This run uses the IHP SG13G2 PDK with a modified .lib file. The gates' delay, capacitance and power values were changed, so the results differ from those of the original IHP SG13G2. The other PDK files (.lef, .gds, wire RC) are unchanged.

## config.mk

```make
export PLATFORM = ihp-sg13g2
export DESIGN_NAME = uart_tx_param
export DESIGN_NICKNAME = d
export VERILOG_FILES = /design/src/rtl/uart_tx_param.sv
export SDC_FILE = /design/constraint.sdc
export NUM_CORES = 1
export LEC_CHECK = 0
export CORE_ASPECT_RATIO = 1.1
export CORE_MARGIN = 22
export CORE_UTILIZATION = 65
export DETAILED_ROUTE_END_ITERATION = 8
export DONT_BUFFER_PORTS = 1
export LIB_FILES = /design/modified/sg13g2_stdcell_typ_1p20V_25C.lib
export PLACE_DENSITY = 0.84
export SYNTH_ARGS = -nofsm -noshare
export SYNTH_HDL_FRONTEND = slang
export SYNTH_SLANG_ARGS = --single-unit
```

## constraint.sdc

```tcl
create_clock -name CLK -period 3.3 [get_ports CLK]
set_clock_uncertainty 0.2 [all_clocks]
set_input_delay 0.33 -clock CLK [delete_from_list [all_inputs] [get_ports CLK]]
set_output_delay 0.33 -clock CLK [all_outputs]
set_load 0.02 [all_outputs]
```

## src/rtl/uart_tx_param.sv

```systemverilog
// Small synchronous FIFO: valid/ready on both sides, pointers wrap modulo DEPTH.
// Latency: a word written at edge N is visible at the head after edge N.
// Backpressure: in_rdy is !full from the registered count and ignores a same-cycle pop.
module uart_tx_fifo #(
    parameter int W     = 8,
    parameter int DEPTH = 4
) (
    input  logic         core_clk,
    input  logic         rst_n,
    input  logic         in_vld,
    output logic         in_rdy,
    input  logic [W-1:0] in_dat,
    output logic         out_vld,
    input  logic         out_rdy,
    output logic [W-1:0] out_dat
);
    localparam int AW = $clog2(DEPTH);
    localparam logic [AW:0] FULL_CNT = (AW + 1)'(DEPTH);

    logic [W-1:0]  mem_q [DEPTH];
    logic [AW-1:0] wr_ptr_q, wr_ptr_d;
    logic [AW-1:0] rd_ptr_q, rd_ptr_d;
    logic [AW:0]   count_q, count_d;
    logic          wr_en;
    logic          rd_en;

    assign in_rdy  = (count_q != FULL_CNT);
    assign out_vld = (count_q != '0);
    assign out_dat = mem_q[rd_ptr_q];
    assign wr_en   = in_vld && in_rdy;
    assign rd_en   = out_rdy && out_vld;

    always_comb begin
        wr_ptr_d = wr_ptr_q;
        rd_ptr_d = rd_ptr_q;
        count_d  = count_q;
        if (wr_en) begin
            wr_ptr_d = wr_ptr_q + AW'(1);
        end
        if (rd_en) begin
            rd_ptr_d = rd_ptr_q + AW'(1);
        end
        case ({wr_en, rd_en})
            2'b10:   count_d = count_q + (AW + 1)'(1);
            2'b01:   count_d = count_q - (AW + 1)'(1);
            default: count_d = count_q;
        endcase
    end

    always_ff @(posedge core_clk) begin
        if (!rst_n) begin
            wr_ptr_q <= '0;
            rd_ptr_q <= '0;
            count_q  <= '0;
        end else begin
            wr_ptr_q <= wr_ptr_d;
            rd_ptr_q <= rd_ptr_d;
            count_q  <= count_d;
        end
    end

    // Storage needs no reset: the count guards every read.
    always_ff @(posedge core_clk) begin
        if (wr_en) begin
            mem_q[wr_ptr_q] <= in_dat;
        end
    end
endmodule

// UART transmitter: start, DATA_WIDTH bits LSB first, optional parity, one or two stops.
// Latency: word pushed at edge N is popped at N+1; TX_OUT shows the start bit after N+2.
// Backpressure: Ready is !full of the input FIFO; queued words go out back-to-back.
module uart_tx_param #(
    parameter int DATA_WIDTH     = 8,
    parameter int PRESCALE_WIDTH = 6,
    parameter int FIFO_DEPTH     = 4
) (
    input  logic                      CLK,
    input  logic                      RST,
    input  logic [DATA_WIDTH-1:0]     P_DATA,
    input  logic                      Data_Valid,
    output logic                      Ready,
    input  logic                      PAR_EN,
    input  logic                      PAR_TYP,
    input  logic                      STOP2,
    input  logic [PRESCALE_WIDTH-1:0] Prescale,
    output logic                      TX_OUT,
    output logic                      busy,
    output logic                      fifo_empty
);
    localparam int PW = PRESCALE_WIDTH;
    localparam int CW = $clog2(DATA_WIDTH);
    localparam logic [CW-1:0] LAST_BIT = CW'(DATA_WIDTH - 1);

    localparam logic [2:0] ST_IDLE   = 3'd0;
    localparam logic [2:0] ST_START  = 3'd1;
    localparam logic [2:0] ST_DATA   = 3'd2;
    localparam logic [2:0] ST_PARITY = 3'd3;
    localparam logic [2:0] ST_STOP   = 3'd4;

    logic [2:0]            state_q, state_d;
    logic [DATA_WIDTH-1:0] shift_q, shift_d;
    logic                  par_bit_q, par_bit_d;
    logic                  par_en_q, par_en_d;
    logic                  stop2_q, stop2_d;
    logic [PW-1:0]         prescale_q, prescale_d;
    logic [PW-1:0]         div_cnt_q, div_cnt_d;
    logic [CW-1:0]         bit_cnt_q, bit_cnt_d;
    logic                  tx_out_q, tx_out_d;
    logic                  busy_q, busy_d;

    logic                  fifo_vld;
    logic [DATA_WIDTH-1:0] fifo_dat;
    logic                  load;
    logic                  bit_done;
    logic                  line_bit;
    logic [PW-1:0]         eff_prescale;

    uart_tx_fifo #(
        .W     (DATA_WIDTH),
        .DEPTH (FIFO_DEPTH)
    ) u_fifo (
        .core_clk (CLK),
        .rst_n    (RST),
        .in_vld   (Data_Valid),
        .in_rdy   (Ready),
        .in_dat   (P_DATA),
        .out_vld  (fifo_vld),
        .out_rdy  (load),
        .out_dat  (fifo_dat)
    );

    assign eff_prescale = (Prescale == '0) ? PW'(1) : Prescale;
    assign bit_done     = (div_cnt_q == '0);

    always_comb begin
        state_d    = state_q;
        shift_d    = shift_q;
        par_bit_d  = par_bit_q;
        par_en_d   = par_en_q;
        stop2_d    = stop2_q;
        prescale_d = prescale_q;
        bit_cnt_d  = bit_cnt_q;
        div_cnt_d  = div_cnt_q - PW'(1);
        line_bit   = 1'b1;
        load       = 1'b0;

        case (state_q)
            ST_IDLE: begin
                div_cnt_d = div_cnt_q;
                load      = fifo_vld;
            end
            ST_START: begin
                line_bit = 1'b0;
                if (bit_done) begin
                    state_d   = ST_DATA;
                    bit_cnt_d = '0;
                end
            end
            ST_DATA: begin
                line_bit = shift_q[0];
                if (bit_done) begin
                    shift_d   = shift_q >> 1;
                    bit_cnt_d = bit_cnt_q + CW'(1);
                    if (bit_cnt_q == LAST_BIT) begin
                        state_d   = par_en_q ? ST_PARITY : ST_STOP;
                        bit_cnt_d = '0;
                    end
                end
            end
            ST_PARITY: begin
                line_bit = par_bit_q;
                if (bit_done) begin
                    state_d = ST_STOP;
                end
            end
            ST_STOP: begin
                // bit_cnt counts stop bits already sent; a queued word skips IDLE.
                if (bit_done) begin
                    if (stop2_q && (bit_cnt_q == '0)) begin
                        bit_cnt_d = CW'(1);
                    end else if (fifo_vld) begin
                        load = 1'b1;
                    end else begin
                        state_d = ST_IDLE;
                    end
                end
            end
            default: begin
                state_d = ST_IDLE;
            end
        endcase

        if (bit_done && (state_q != ST_IDLE)) begin
            div_cnt_d = prescale_q - PW'(1);
        end

        // Frame configuration is sampled only here and held until the next load.
        if (load) begin
            state_d    = ST_START;
            shift_d    = fifo_dat;
            par_bit_d  = (^fifo_dat) ^ PAR_TYP;
            par_en_d   = PAR_EN;
            stop2_d    = STOP2;
            prescale_d = eff_prescale;
            div_cnt_d  = eff_prescale - PW'(1);
            bit_cnt_d  = '0;
        end

        tx_out_d = line_bit;
        busy_d   = (state_q != ST_IDLE);
    end

    always_ff @(posedge CLK) begin
        if (!RST) begin
            state_q    <= ST_IDLE;
            shift_q    <= '0;
            par_bit_q  <= 1'b0;
            par_en_q   <= 1'b0;
            stop2_q    <= 1'b0;
            prescale_q <= PW'(1);
            div_cnt_q  <= '0;
            bit_cnt_q  <= '0;
            tx_out_q   <= 1'b1;
            busy_q     <= 1'b0;
        end else begin
            state_q    <= state_d;
            shift_q    <= shift_d;
            par_bit_q  <= par_bit_d;
            par_en_q   <= par_en_d;
            stop2_q    <= stop2_d;
            prescale_q <= prescale_d;
            div_cnt_q  <= div_cnt_d;
            bit_cnt_q  <= bit_cnt_d;
            tx_out_q   <= tx_out_d;
            busy_q     <= busy_d;
        end
    end

    assign TX_OUT     = tx_out_q;
    assign busy       = busy_q;
    assign fifo_empty = !fifo_vld;
endmodule

```

## ihp-sg13g2_excerpts/config.mk

```make
# Some lines of ihp-sg13g2/config.mk
# A value set with ?= is a default, which the design's own settings replace.
export DONT_USE_CELLS += \
sg13g2_lgcp_1 \
sg13g2_sighold \
sg13g2_slgcp_1 \
sg13g2_dfrbp_2
export IO_PLACER_V ?= Metal2
export IO_PLACER_H ?= Metal3
export MIN_ROUTING_LAYER    ?= Metal2
export MAX_ROUTING_LAYER    ?= Metal5
```

## ihp-sg13g2_excerpts/tech.lef

```lef
# Some lines of ihp-sg13g2/lef/sg13g2_tech.lef
LAYER Metal2
  TYPE ROUTING ;
  DIRECTION VERTICAL ;
  PITCH 0.48 ;
  WIDTH 0.20 ;
END Metal2
LAYER Metal3
  TYPE ROUTING ;
  DIRECTION HORIZONTAL ;
  PITCH 0.42 ;
  WIDTH 0.20 ;
END Metal3
LAYER Metal4
  TYPE ROUTING ;
  DIRECTION VERTICAL ;
  PITCH 0.48 ;
  WIDTH 0.20 ;
END Metal4
LAYER Metal5
  TYPE ROUTING ;
  DIRECTION HORIZONTAL ;
  PITCH 0.42 ;
  WIDTH 0.20 ;
END Metal5
# Some lines of ihp-sg13g2/lef/sg13g2_stdcell.lef
SITE CoreSite
  CLASS CORE ;
  SIZE 0.48 BY 3.78 ;
END CoreSite
```

## ihp-sg13g2_excerpts/setRC.tcl

```tcl
# Some lines of ihp-sg13g2/setRC.tcl
# kohm/um and pF/um, for estimates until the routed wires are extracted.
set_layer_rc -layer Metal2 -resistance 2.53519E-03 -capacitance 1.69121E-04
set_layer_rc -layer Metal3 -resistance 1.54329E-03 -capacitance 1.82832E-04
set_layer_rc -layer Metal4 -resistance 6.31424E-04 -capacitance 1.66454E-04
set_layer_rc -layer Metal5 -resistance 6.84051E-04 -capacitance 8.57431E-05
set_wire_rc -signal -resistance 2.07259E-03 -capacitance 1.73072E-04
set_wire_rc -clock -resistance 2.48603E-03 -capacitance 1.44812E-04
```

## ihp-sg13g2_excerpts/modified/cells.lib

```liberty
/* Modified .lib (not the original IHP SG13G2 values) */
/* An excerpt, not the whole library; the values are the modified ones that the flow read. Cells:
   for some kinds of gate, the type with the most total area after synthesis of the first run. Some
   cells of the worst setup path after layout of the first run are included. Some of that path's
   arcs have their delay table, with only the index points near the path's slews and loads. Of an
   arc's conditions, only those that set its delay on the path are kept. The other tables are
   samples, cut to their first index points. Other cells, attributes and tables are omitted. */
/* /design/modified/sg13g2_stdcell_typ_1p20V_25C.lib (modified) */
library (sg13g2_stdcell_typ_1p20V_25C) {
  delay_model : table_lookup;
  capacitive_load_unit (1,pf);
  leakage_power_unit : "1pW";
  time_unit : "1ns";
  voltage_unit : "1V";
  nom_voltage : 1.2;
  power_lut_template (POWER_7x7ds1) {
    variable_1 : input_transition_time;
    variable_2 : total_output_net_capacitance;
  }
  lu_table_template (TIMING_DELAY_7x7ds1) {
    variable_1 : input_net_transition;
    variable_2 : total_output_net_capacitance;
  }
  power_lut_template (passive_POWER_7x1ds1) {
    variable_1 : input_transition_time;
  }
  cell (sg13g2_a21oi_1) {
    area : 9.072;
    cell_leakage_power : 137.372;
    pin (Y) {
      direction : "output";
      function : "!((A1*A2)+B1)";
      timing () {
        related_pin : "A1";
        timing_sense : negative_unate;
        timing_type : combinational;
        cell_rise (TIMING_DELAY_7x7ds1) {
          index_1 ("0.0186, 0.0966");
          index_2 ("0.001, 0.0234");
          values ( \
            "0.0422192, 0.160833", \
            "0.065383, 0.190046" \
          );
        }
      }
      internal_power () {
        related_pin : "B1";
        rise_power (POWER_7x7ds1) {
          index_1 ("0.0186, 0.0966");
          index_2 ("0.001, 0.0234");
          values ( \
            "0.00238116, 0.00285625", \
            "0.00231805, 0.00259201" \
          );
        }
      }
    }
    pin (A1) {
      direction : "input";
      capacitance : 0.0030742;
    }
    pin (A2) {
      direction : "input";
      capacitance : 0.00311048;
    }
    pin (B1) {
      direction : "input";
      capacitance : 0.00293586;
    }
  }
  cell (sg13g2_and2_1) {
    area : 9.072;
    cell_leakage_power : 156.875;
    pin (X) {
      direction : "output";
      function : "(A*B)";
      timing () {
        related_pin : "A";
        timing_sense : positive_unate;
        timing_type : combinational;
        cell_rise (TIMING_DELAY_7x7ds1) {
          index_1 ("0.0186, 0.0966");
          index_2 ("0.001, 0.0234, 0.039");
          values ( \
            "0.053701, 0.109416, 0.144816", \
            "0.0797746, 0.136278, 0.171616" \
          );
        }
      }
    }
    pin (A) {
      direction : "input";
      capacitance : 0.00368671;
    }
    pin (B) {
      direction : "input";
      capacitance : 0.00367737;
    }
  }
  cell (sg13g2_buf_1) {
    area : 7.2576;
    cell_leakage_power : 90.4599;
    pin (X) {
      direction : "output";
      function : "A";
      timing () {
        related_pin : "A";
        timing_sense : positive_unate;
        timing_type : combinational;
        cell_fall (TIMING_DELAY_7x7ds1) {
          index_1 ("0.0186, 0.0966, 0.174");
          index_2 ("0.0234, 0.039");
          values ( \
            "0.0981808, 0.129924", \
            "0.129344, 0.161147", \
            "0.148752, 0.180655" \
          );
        }
      }
    }
    pin (A) {
      direction : "input";
      capacitance : 0.00262553;
    }
  }
  cell (sg13g2_dfrbpq_1) {
    area : 48.9888;
    cell_leakage_power : 398.202;
    pin (Q) {
      direction : "output";
      function : "IQ";
      timing () {
        related_pin : "CLK";
        timing_sense : non_unate;
        timing_type : rising_edge;
        cell_fall (TIMING_DELAY_7x7ds1) {
          index_1 ("0.0186, 0.0966");
          index_2 ("0.001, 0.0234, 0.039, 0.0648");
          values ( \
            "0.169714, 0.23003, 0.268104, 0.330945", \
            "0.211083, 0.271538, 0.309763, 0.372571" \
          );
        }
      }
    }
    pin (CLK) {
      direction : "input";
      capacitance : 0.00324053;
      internal_power () {
        rise_power (passive_POWER_7x1ds1) {
          index_1 ("0.0186, 0.0966, 0.174");
          values ( \
            "0.00806416, 0.00778216, 0.00780144" \
          );
        }
      }
    }
    pin (D) {
      direction : "input";
      capacitance : 0.00166096;
    }
    pin (RESET_B) {
      direction : "input";
      capacitance : 0.00595139;
    }
    ff (IQ,IQN) {
      clear : "RESET_B'";
      clocked_on : "CLK";
      next_state : "D";
    }
  }
  cell (sg13g2_inv_1) {
    area : 5.4432;
    cell_leakage_power : 63.0032;
    pin (Y) {
      direction : "output";
      function : "!(A)";
      timing () {
        related_pin : "A";
        timing_sense : negative_unate;
        timing_type : combinational;
        cell_rise (TIMING_DELAY_7x7ds1) {
          index_1 ("0.0186, 0.0966");
          index_2 ("0.001, 0.0234");
          values ( \
            "0.0125445, 0.0517871", \
            "0.0242984, 0.0777012" \
          );
        }
      }
    }
    pin (A) {
      direction : "input";
      capacitance : 0.00430117;
    }
  }
  cell (sg13g2_mux2_1) {
    area : 18.144;
    cell_leakage_power : 184.754;
    pin (X) {
      direction : "output";
      function : "(!S*A0)+(S*A1)";
      timing () {
        related_pin : "S";
        timing_sense : positive_unate;
        timing_type : combinational;
        when : "(!A0 * A1)";
        cell_fall (TIMING_DELAY_7x7ds1) {
          index_1 ("0.0186, 0.0966, 0.174");
          index_2 ("0.001, 0.0234");
          values ( \
            "0.0714325, 0.114908", \
            "0.0915552, 0.135181", \
            "0.106054, 0.150568" \
          );
        }
      }
      internal_power () {
        related_pin : "S";
        rise_power (POWER_7x7ds1) {
          index_1 ("0.0186, 0.0966");
          index_2 ("0.001, 0.0234");
          values ( \
            "0.00717065, 0.00747132", \
            "0.00709849, 0.00738392" \
          );
        }
      }
    }
    pin (A0) {
      direction : "input";
      capacitance : 0.0040318;
    }
    pin (A1) {
      direction : "input";
      capacitance : 0.00418268;
    }
    pin (S) {
      direction : "input";
      capacitance : 0.00732295;
    }
  }
  cell (sg13g2_nand2_1) {
    area : 7.2576;
    cell_leakage_power : 90.9951;
    pin (Y) {
      direction : "output";
      function : "!(A*B)";
      timing () {
        related_pin : "B";
        timing_sense : negative_unate;
        timing_type : combinational;
        cell_fall (TIMING_DELAY_7x7ds1) {
          index_1 ("0.0186, 0.0966, 0.174");
          index_2 ("0.001, 0.0234");
          values ( \
            "0.0220884, 0.0807503", \
            "0.0376075, 0.103988", \
            "0.0466019, 0.123706" \
          );
        }
      }
    }
    pin (A) {
      direction : "input";
      capacitance : 0.00285707;
    }
    pin (B) {
      direction : "input";
      capacitance : 0.00294834;
    }
  }
  cell (sg13g2_nor2_1) {
    area : 7.2576;
    cell_leakage_power : 76.2896;
    pin (Y) {
      direction : "output";
      function : "!(A+B)";
      timing () {
        related_pin : "A";
        timing_sense : negative_unate;
        timing_type : combinational;
        cell_rise (TIMING_DELAY_7x7ds1) {
          index_1 ("0.0186, 0.0966, 0.174");
          index_2 ("0.001, 0.0234, 0.039");
          values ( \
            "0.0268467, 0.110667, 0.168125", \
            "0.0419908, 0.130586, 0.188237", \
            "0.0502195, 0.147965, 0.206353" \
          );
        }
      }
    }
    pin (A) {
      direction : "input";
      capacitance : 0.0044698;
    }
    pin (B) {
      direction : "input";
      capacitance : 0.00429102;
    }
  }
  cell (sg13g2_o21ai_1) {
    area : 9.072;
    cell_leakage_power : 120.308;
    pin (Y) {
      direction : "output";
      function : "!((A1+A2)*B1)";
      timing () {
        related_pin : "A1";
        timing_sense : negative_unate;
        timing_type : combinational;
        cell_rise (TIMING_DELAY_7x7ds1) {
          index_1 ("0.0186, 0.0966");
          index_2 ("0.001, 0.0234, 0.039, 0.0648");
          values ( \
            "0.0414417, 0.138649, 0.20521, 0.314971", \
            "0.0591159, 0.15874, 0.225477, 0.335393" \
          );
        }
      }
    }
    pin (A1) {
      direction : "input";
      capacitance : 0.00377614;
    }
    pin (A2) {
      direction : "input";
      capacitance : 0.00374147;
    }
    pin (B1) {
      direction : "input";
      capacitance : 0.00359479;
    }
  }
  cell (sg13g2_or2_1) {
    area : 9.072;
    cell_leakage_power : 164.3;
    pin (X) {
      direction : "output";
      function : "(A+B)";
    }
    pin (A) {
      direction : "input";
      capacitance : 0.00353031;
    }
    pin (B) {
      direction : "input";
      capacitance : 0.00328488;
    }
  }
  cell (sg13g2_or3_1) {
    area : 12.7008;
    pin (X) {
      direction : "output";
      function : "(A+B+C)";
      timing () {
        related_pin : "C";
        timing_sense : positive_unate;
        timing_type : combinational;
        cell_fall (TIMING_DELAY_7x7ds1) {
          index_1 ("0.0186, 0.0966, 0.174");
          index_2 ("0.001, 0.0234");
          values ( \
            "0.109261, 0.181739", \
            "0.137066, 0.210176", \
            "0.159434, 0.233812" \
          );
        }
      }
    }
    pin (A) {
      direction : "input";
      capacitance : 0.00370975;
    }
    pin (B) {
      direction : "input";
      capacitance : 0.00361451;
    }
    pin (C) {
      direction : "input";
      capacitance : 0.0034364;
    }
  }
  cell (sg13g2_tiehi) {
    area : 7.2576;
    cell_leakage_power : 59.2274;
    pin (L_HI) {
      direction : "output";
      function : "1";
    }
  }
  cell (sg13g2_xnor2_1) {
    area : 14.5152;
    cell_leakage_power : 208.401;
    pin (Y) {
      direction : "output";
      function : "!(A^B)";
    }
    pin (A) {
      direction : "input";
      capacitance : 0.00652128;
    }
    pin (B) {
      direction : "input";
      capacitance : 0.00590244;
    }
  }
  cell (sg13g2_xor2_1) {
    area : 14.5152;
    pin (X) {
      direction : "output";
      function : "(A^B)";
      timing () {
        related_pin : "A";
        timing_sense : positive_unate;
        timing_type : combinational;
        when : "!B";
        cell_fall (TIMING_DELAY_7x7ds1) {
          index_1 ("0.0186, 0.0966, 0.174");
          index_2 ("0.001, 0.0234");
          values ( \
            "0.0683724, 0.116368", \
            "0.090934, 0.139721", \
            "0.106098, 0.156236" \
          );
        }
      }
    }
    pin (A) {
      direction : "input";
      capacitance : 0.00666451;
    }
    pin (B) {
      direction : "input";
      capacitance : 0.00595731;
    }
  }
}
```

# results with the modified .lib
# == The excerpt's cells in the synthesized netlist of the first run ==
# synth_cells_by_type
cell_type,count,total_area_um2
dfrbpq_1,72,3527.2
mux2_1,36,653.2
a21oi_1,37,335.7
nand2_1,44,319.3
xnor2_1,13,188.7
nor2_1,21,152.4
o21ai_1,14,127.0
xor2_1,6,87.1
buf_1,10,72.6
inv_1,9,49.0
and2_1,5,45.4
or2_1,5,45.4
or3_1,1,12.7
tiehi,1,7.3
types not in the excerpt (16),71,988.4
total,345,6611.3

# == Worst setup path after layout of the first run, arc by arc ==
# Loads are pin plus wire capacitance. Wire resistance can move a delay away from a plain table lookup.
# layout_path_start
path_kind,reg-to-reg
launch_clk_at_ns,0.3098
# layout_path_arcs
cell_type,arc,edges,input_wire_delay_ns,input_slew_ns,output_load_pF,arc_delay_ns,t_out_ns
dfrbpq_1,CLK to Q,rise to fall,0.0000,0.0313,0.0237,0.2375,0.5472
or4_1,A to X,fall to fall,0.0001,0.0864,0.0260,0.2937,0.8411
or3_1,C to X,fall to fall,0.0005,0.1083,0.0166,0.1914,1.0329
o21ai_1,A1 to Y,fall to rise,0.0002,0.0740,0.0242,0.1561,1.1892
nand2_1,B to Y,rise to fall,0.0005,0.1635,0.0161,0.0962,1.2858
buf_1,A to X,fall to fall,0.0000,0.0748,0.0320,0.1377,1.4236
buf_1,A to X,fall to fall,0.0002,0.0953,0.0312,0.1444,1.5682
buf_1,A to X,fall to fall,0.0005,0.0933,0.0322,0.1459,1.7146
mux2_1,S to X,fall to fall,0.0002,0.0960,0.0076,0.1042,1.8190
xor2_1,A to X,fall to fall,0.0000,0.0309,0.0045,0.0794,1.8984
o21ai_1,A2 to Y,fall to rise,0.0000,0.0371,0.0022,0.0458,1.9443
# layout_capture
arrival_ns,1.9443
t_required_ns,3.2796
slack_ns,1.3353

# results with the modified .lib
==> results of run 1 <==
[cells in the final DEF (no fill, tap or decap), drive strengths merged, types with 9 or more instances in the layout]
cell         instances
a21oi               37
a22oi               11
buf                 39
dfrbpq              72
dlygate4sd3         17
inv                  9
mux2                36
nand2               44
nand3               10
nor2                21
nor3                14
o21ai               14
tiehi               72
xnor2               13
[kinds of logic (layout without fill, tap and decap cells)]
| group | after synthesis | count (layout) | share of synthesized area [%] |
|---|---|---|---|
| xor gates and xnor gates | 19 | 19 | 4.172 |
| muxes | 44 | 44 | 14.49 |
| buffers and inverters | 25 | 65 | 3.184 |
| AOI/OAI and AO/OA | 67 | 67 | 9.846 |
| DFF | 72 | 72 | 53.35 |
| and+or+nand+nor | 117 | 117 | 14.85 |
| other | 1 | 72 | 0.1098 |
[report_power, final]
| part | internal, uW | total, uW | switching [uW] |
|---|---|---|---|
| combinational | 368 | 855 | 488 |
| sequential | 1130 | 1300 | 170 |
| clock | 403 | 667 | 264 |
| total | 1900 | 2820 | 922 |
[sequential cells by signal, indices dropped and copies added (netlist names), named ones only]
name	flops
u_fifo.rd_ptr_q	2
bit_cnt_q	3
u_fifo.count_q	3
TX_OUT	1
busy	1
stop2_q	1
div_cnt_q	6
par_en_q	1
par_bit_q	1
state_q	3
prescale_q	6
u_fifo.wr_ptr_q	2
shift_q	8
u_fifo.mem_q	32
[worst paths after layout]
kind	startpoint	cells past startpoint	slack (ns)	endpoint
min reg2reg	par_bit_q$_SDFFE_PN0P_	2	0.10	par_bit_q$_SDFFE_PN0P_
min	Prescale[4]	3	0.03	div_cnt_q[4]$_SDFFE_PN0P_
max reg2reg	div_cnt_q[0]$_SDFFE_PN0P_	10	1.34	div_cnt_q[5]$_SDFFE_PN0P_
max	div_cnt_q[0]$_SDFFE_PN0P_	10	1.34	div_cnt_q[5]$_SDFFE_PN0P_
[worst max-delay path, stage by stage (launching register included)]
cell	delay, ns
dfrbpq_1	0.24
or4_1	0.29
or3_1	0.19
o21ai_1	0.16
nand2_1	0.10
buf_1	0.14
buf_1	0.14
buf_1	0.15
mux2_1	0.10
xor2_1	0.08
o21ai_1	0.05
[per-layer routing]
layer | GRT usage (%) | share of wire, %
Metal5 | 0 | 0
Metal4 | 0 | 5.8
Metal3 | 10.02 | 38
Metal2 | 21.74 | 56
[stage by stage]
step	instances	hold slack, ns	cell area (um^2)	total power (uW)
2_1_floorplan	416	0.07305	7127	1979
5_1_grt	456	0.005310	7809	2971
4_1_cts	455	0.02024	7802	2828
6_report	456	0.03203	7809	2823
3_3_place_gp	413	0.08753	7060	2090
3_5_place_dp	413	0.09111	7060	2121
[cell type report]
type,count,area share [%]
Sequential cell,72,45.17
Multi-Input combinational cell,247,36.71
Timing Repair Buffer,31,4.856
Clock buffer,25,5.948
Tie cell,72,6.691
Inverter,9,0.6273
[what timing repair did]
item,CTS,global route
setup buffers,0,0
hold endpoints to repair,54,0
endpoints found under the setup margin,0,0
hold buffers,17,0
==> results.md, run 1 <==
* Hold Crit Class: in -> reg
* Pin count of the biggest net entering global routing at 17
* Initial antenna violation count at 0
* Peak Freq at approximately 500 MHz
* IO Count at 24
* Synth top area share at 53.35%
* Setup-failing EPs final at 0
* CTS clock-pin slew for the worst setup and hold paths at 0.03 ns
* Crit-path max FO at 7
* DRT iter0 DRCs at approximately 200
* Max_slew headroom at just over 70%
* Diodes inserted at 0
* Crit path launch type: flop
* ANT nets after route at 0
* Synth Cell Area at 0.006612 mm^2
* Layout Utilization at between 70% and 80%
* Layout area overhead at 18.11%
* Period utilisation layout at between 50% and 60%
* Max-fanout violation count at 1
* Critical path endpoint category: flop
* Failing checks: fanout limit
* DRC Markers at 0
* Drt total wl at 10920 um
* TritonCTS clock tree: built
* WL/cell at between 20 and 25 um
* Data arrival, critical path at slightly below 2 ns
* DIE AREA at 0.02099 mm^2
* Fin crit period at slightly below 2 ns
* Clk buf depth at 2
* FF/Latch Area at ~0.0035 mm^2
* Later-pin clock latency in the skew report at between 0.3 and 0.4 ns
* Top_reg_cell synth: dfrbpq_1
* Hold Fails Final Rpt at 0
* Starting Density at 67.48%
* CTS resizes at 0
* Post-synthesis sequential area ratio at 53.35%
* #FFs+latches synth at a little over 70
* Syn Inst Count at 345
* YS warnings at 1
* Slew @ Worst Pin at roughly 0.70 ns
* Max Slew Vio Count at 0
* RD Place Congestion at approximately 0.47
* Initial DRT Pass Iterations at 4
* H-tree levels at 4
* Total core area at between 0.009 and 0.01 mm^2
* Number of global-route vias before repair at 2717
* Status: finished with violations
* Tot GR Track Use at between 7 and 8%
* Die width at 140.2 um
* Vias per cell at around 6.1
* Fraction of layout cells with a size suffix above 1 at 5.482%
* Global-route wire length before repair at 17430 um
* Well tap count at 0
* Metal2 wire length at 6165 um
* Syn avg cell area at approximately 19 um^2
* CTS buffer count at 17
* Final nets at 470
* Crit Path Class: reg -> reg
* Multi-input logic area at ~0.0029 mm^2
* CTS Sinks at 72
* Root buf cell: buf_4
* RSZ-0062 raised after global routing: false
* Synth area leaders: dfrbpq_1 53%, mux2_1 9.9%, a21oi_1 5.1%, nand2_1 4.8%, mux4_1 4.6%
* Chip Height at about 150 um
* DR vias at 2761
* Grt ovf at 0
* Site Rows at 27
* Post-synth top cells: 72 x dfrbpq_1, 44 x nand2_1, 37 x a21oi_1
* Max-cap violation count at 0
* IO Port Bufs at 0
* VDD IR max at around 4.0 mV
* DR WL Metal4 at 632 um
* Metal3 wire length at 4118 um
* Synth cell types at 30
* Setup WS post-layout at 1.335 ns
* Setup TNS at 0 ns
* Fill cells at around 370
* Cell taking the most area after synthesis: dfrbpq_1
* Post-Place Worst Slack at 1.375 ns
* Most common cell in the netlist: dfrbpq_1
* Placed wire-length estimate at 7679 um
* Data required time of the critical path at approximately 3.3 ns
* Leakage at roughly 0.17 uW
* P per Cell Area at ~360 mW/mm^2
Note: power is estimated with default switching activity, not from simulation.
==> inputs of run 2 (changes only) <==
--- a/config.mk
+++ b/config.mk
@@ -7,11 +7,11 @@
 export LEC_CHECK = 0
 export CORE_ASPECT_RATIO = 1.1
 export CORE_MARGIN = 22
-export CORE_UTILIZATION = 65
+export CORE_UTILIZATION = 62
 export DETAILED_ROUTE_END_ITERATION = 8
 export DONT_BUFFER_PORTS = 1
 export LIB_FILES = /design/modified/sg13g2_stdcell_typ_1p20V_25C.lib
-export PLACE_DENSITY = 0.84
+export PLACE_DENSITY = 0.81
 export SYNTH_ARGS = -nofsm -noshare
 export SYNTH_HDL_FRONTEND = slang
 export SYNTH_SLANG_ARGS = --single-unit
==> constraint.sdc (replaced) <==
create_clock -name CLK -period 1.95 [get_ports CLK]
set_clock_uncertainty 0.2 [all_clocks]
set_input_delay 0.195 -clock CLK [delete_from_list [all_inputs] [get_ports CLK]]
set_output_delay 0.195 -clock CLK [all_outputs]
set_load 0.02 [all_outputs]
# results with the modified .lib
==> run 2 against run 1 <==
  * The run still ends with fanout limit unresolved
  * Flip-flop and latch count unchanged
  * Critical path depth down 2
  * Power up 69%
  * Non-clock buffer count up 11
  * Via count up 0.51%
  * Fmax up 9.5%
  * Core utilization down 3.2 points
  * Clock-buffer cell count unchanged
  * Sequential power up 65%
  * Largest cell class unchanged
  * Global-route usage down 0.25 points
  * Clock power up 68%
==> results.md, run 2 (synthesis results as in run 1) <==
* Largest incremental delay on the critical path at 0.28 ns (about the same)
* DRT iter0 DRCs at 256 (+24%)
* Number of global-route vias before repair at 2766 (+1.8%)
* Hold Fails Final Rpt at 0 (unchanged)
* IO Count at 24 (unchanged)
* Total core area at 0.01036 mm^2 (+5.8%)
* CP max-delay cell: or4_1
* Internal power at 3238 uW (+70%)
* Placed wire-length estimate at 7948 um (+3.5%)
* Metal3 wire length at 4100 um (-0.44%)
* WL/cell at 23.52 um (-1.7%)
* IO Port Bufs at 0 (unchanged)
* Root buf cell: buf_4
* Placed Instances at 420 (+1.7%)
* Critical path endpoint category: flop
* DR vias at 2775 (+0.51%)
* Well tap count at 0 (unchanged)
* Max-fanout violation count at 1 (unchanged)
* Chip Height at 152.3 um (+1.7%)
* Period utilisation layout at 92.02% (+32 points)
* Setup-failing EPs final at 0 (unchanged)
* Crit path launch type: flop
* Max FFs per register at 32 (unchanged)
* Leakage at 0.1970 uW (+18%)
* Fin cells at 467 (+2.4%)
* Sequential share of power at 45.1% (-1.0 points)
* CP cell instances: or4_1, or3_1, o21ai_1, and2_1, buf_1, buf_1, nand2_1, a21oi_1
* CTS Sinks at 72 (unchanged)
* Vias per cell at 5.942 (-1.9%)
* H-tree levels at 4 (unchanged)
* DRC Markers at 0 (unchanged)
* Slew @ Worst Pin at 0.3729 ns (-0.3291 ns)
* RD Place Congestion at 0.4712 (-0.57%)
* Worst path most repeated cell: buf_1
* Max-cap violation count at 0 (unchanged)
* Multi-input logic area at 0.002867 mm^2 (unchanged)
* Fill cells at 404 (+8.6%)
* ANT nets after route at 0 (unchanged)
* Fin crit period at 1.794 ns (-0.1703 ns)
* Failing checks: fanout limit
* Pin count of the biggest net entering global routing at 17 (unchanged)
* Global-route wire length before repair at 17520 um (+0.49%)
* Status: finished with violations
* Fraction of layout cells with a size suffix above 1 at 5.996% (+0.51 points)
* DR WL Metal4 at 449 um (-29%)
* Metal2 wire length at 6426 um (+4.2%)
* Site Rows at 28 (+3.7%)
* Tot GR Track Use at 7.287% (-0.25 points)
* Data required time of the critical path at 1.93 ns (-1.35 ns)
* Later-pin clock latency in the skew report at 0.32 ns (about the same)
* Setup TNS at 0 ns (unchanged)
* Crit Path Class: reg -> reg
* TritonCTS clock tree: built
* Drt total wl at 10990 um (+0.64%)
* RSZ-0062 raised after global routing: false
* Initial antenna violation count at 0 (unchanged)
* Net Switching at 1542 uW (+67%)
* Peak Freq at 557.3 MHz (+9.5%)
* R2R Setup Slk at 0.16 ns (-1.18 ns)
* P per Cell Area at 602.8 mW/mm^2 (+67%)
* Data arrival, critical path at 1.77 ns (-0.17 ns)
* Max Slew Vio Count at 0 (unchanged)
* Crit-path max FO at 7 (unchanged)
* CTS buffer count at 17 (unchanged)
* VDD IR max at 6.833 mV (+69%)
* Layout area overhead at 19.95%
* Hold Crit Class: in -> reg
* Largest registers: u_fifo.mem_q x32, shift_q x8
* Grt ovf at 0 (unchanged)
* Max_slew headroom at 85.13% (+13 points)
* Final nets at 481 (+2.3%)
* CTS clock-pin slew for the worst setup and hold paths at 0.03 ns (about the same)
* Clk buf depth at 2 (unchanged)
* Initial DRT Pass Iterations at 4 (unchanged)
* Clock power share at 23.5% (about the same)
* CTS resizes at 0 (unchanged)
* Die width at 142.5 um (+1.6%)
* Setup bufs post-CTS at 0 (unchanged)
* Comb power frac at 31.5% (+1.2 points)
* Sw Share at 32.26% (-0.39 points)
* Design area at 0.007931 mm^2 (+1.6%)
* Most frequent cells in the layout: 72 x dfrbpq_1, 72 x tiehi, 44 x nand2_1, 37 x a21oi_1, 36 x mux2_1
* Most flops, register: u_fifo.mem_q
* Dpl cell area at 0.007116 mm^2 (+0.80%)
* Diodes inserted at 0 (unchanged)
* Starting Density at 63.80% (-3.7 points)
* DIE AREA at 0.02170 mm^2 (+3.4%)
* FF/Latch Area at 0.003527 mm^2 (unchanged)
## run 2: cell count changes in the layout (fill, tap and decap cells not counted)
| cell | delta |
|---|---|
| buf_1 | +4 |
| dlygate4sd3_1 | +4 |
| buf_2 | +3 |
## run 2: area by class of cell
class | count | area share [%]
Clock buffer | 25 | 5.857
Multi-Input combinational cell | 247 | 36.15
Inverter | 9 | 0.6177
Timing Repair Buffer | 42 | 6.314
Tie cell | 72 | 6.589
Sequential cell | 72 | 44.47
## run 2: path summary, 6_finish.rpt
kind,start,endpoint,cells past startpoint
worst max register to register,div_cnt_q[0]$_SDFFE_PN0P_,prescale_q[3]$_SDFFE_PN0P_,8
worst min register to register,shift_q[5]$_SDFFE_PN0P_,shift_q[5]$_SDFFE_PN0P_,2
worst min-delay path,Prescale[3],div_cnt_q[5]$_SDFFE_PN0P_,5
worst max-delay path,div_cnt_q[0]$_SDFFE_PN0P_,prescale_q[3]$_SDFFE_PN0P_,8
## run 2: worst max-delay path, delay by kind of cell (launching register included)
kind                   cells  cell delay, ns
buffers and inverters      2            0.29
DFF                        1            0.24
and+or+nand+nor            4            0.69
AOI/OAI and AO/OA          2            0.22
## run 2: layer usage
metal	GRT usage (%)	up-vias	part of all wire, %
Metal5	0	-	0.091
Metal4	0	3	4.1
Metal3	9.554	81	37
Metal2	20.85	1237	58
Metal1	-	1454	-
## run 2: repair_timing
| action | 4_1_cts | 5_1_grt |
|---|---|---|
| hold endpoints to repair | 65 | 0 |
| hold buffers | 21 | 0 |
| endpoints found under the setup margin | 0 | 0 |
## run 2: stage by stage
stage               util (%)  power [uW]  setup slack [ns]  hold slack (ns)
detailed placement     68.66        3609            0.2145          0.06738
global route           76.52        5034           0.05686          0.04463
finish                 76.52        4780            0.1555          0.03124
floorplan                  -        3349            0.4487          0.07305
global placement       68.66        3556            0.2871          0.06951
CTS                    76.45        4781            0.1946         0.002007
## run 2: power by group through the flow
| stage | sequential (uW) | combinational [uW] | clock (uW) |
|---|---|---|---|
| 2_1_floorplan | 2080 | 1270 | 0 |
| 3_3_place_gp | 2150 | 1400 | 0 |
| 3_5_place_dp | 2170 | 1440 | 0 |
| 4_1_cts | 2160 | 1490 | 1140 |
| 5_1_grt | 2190 | 1650 | 1190 |
| 6_report | 2150 | 1500 | 1120 |
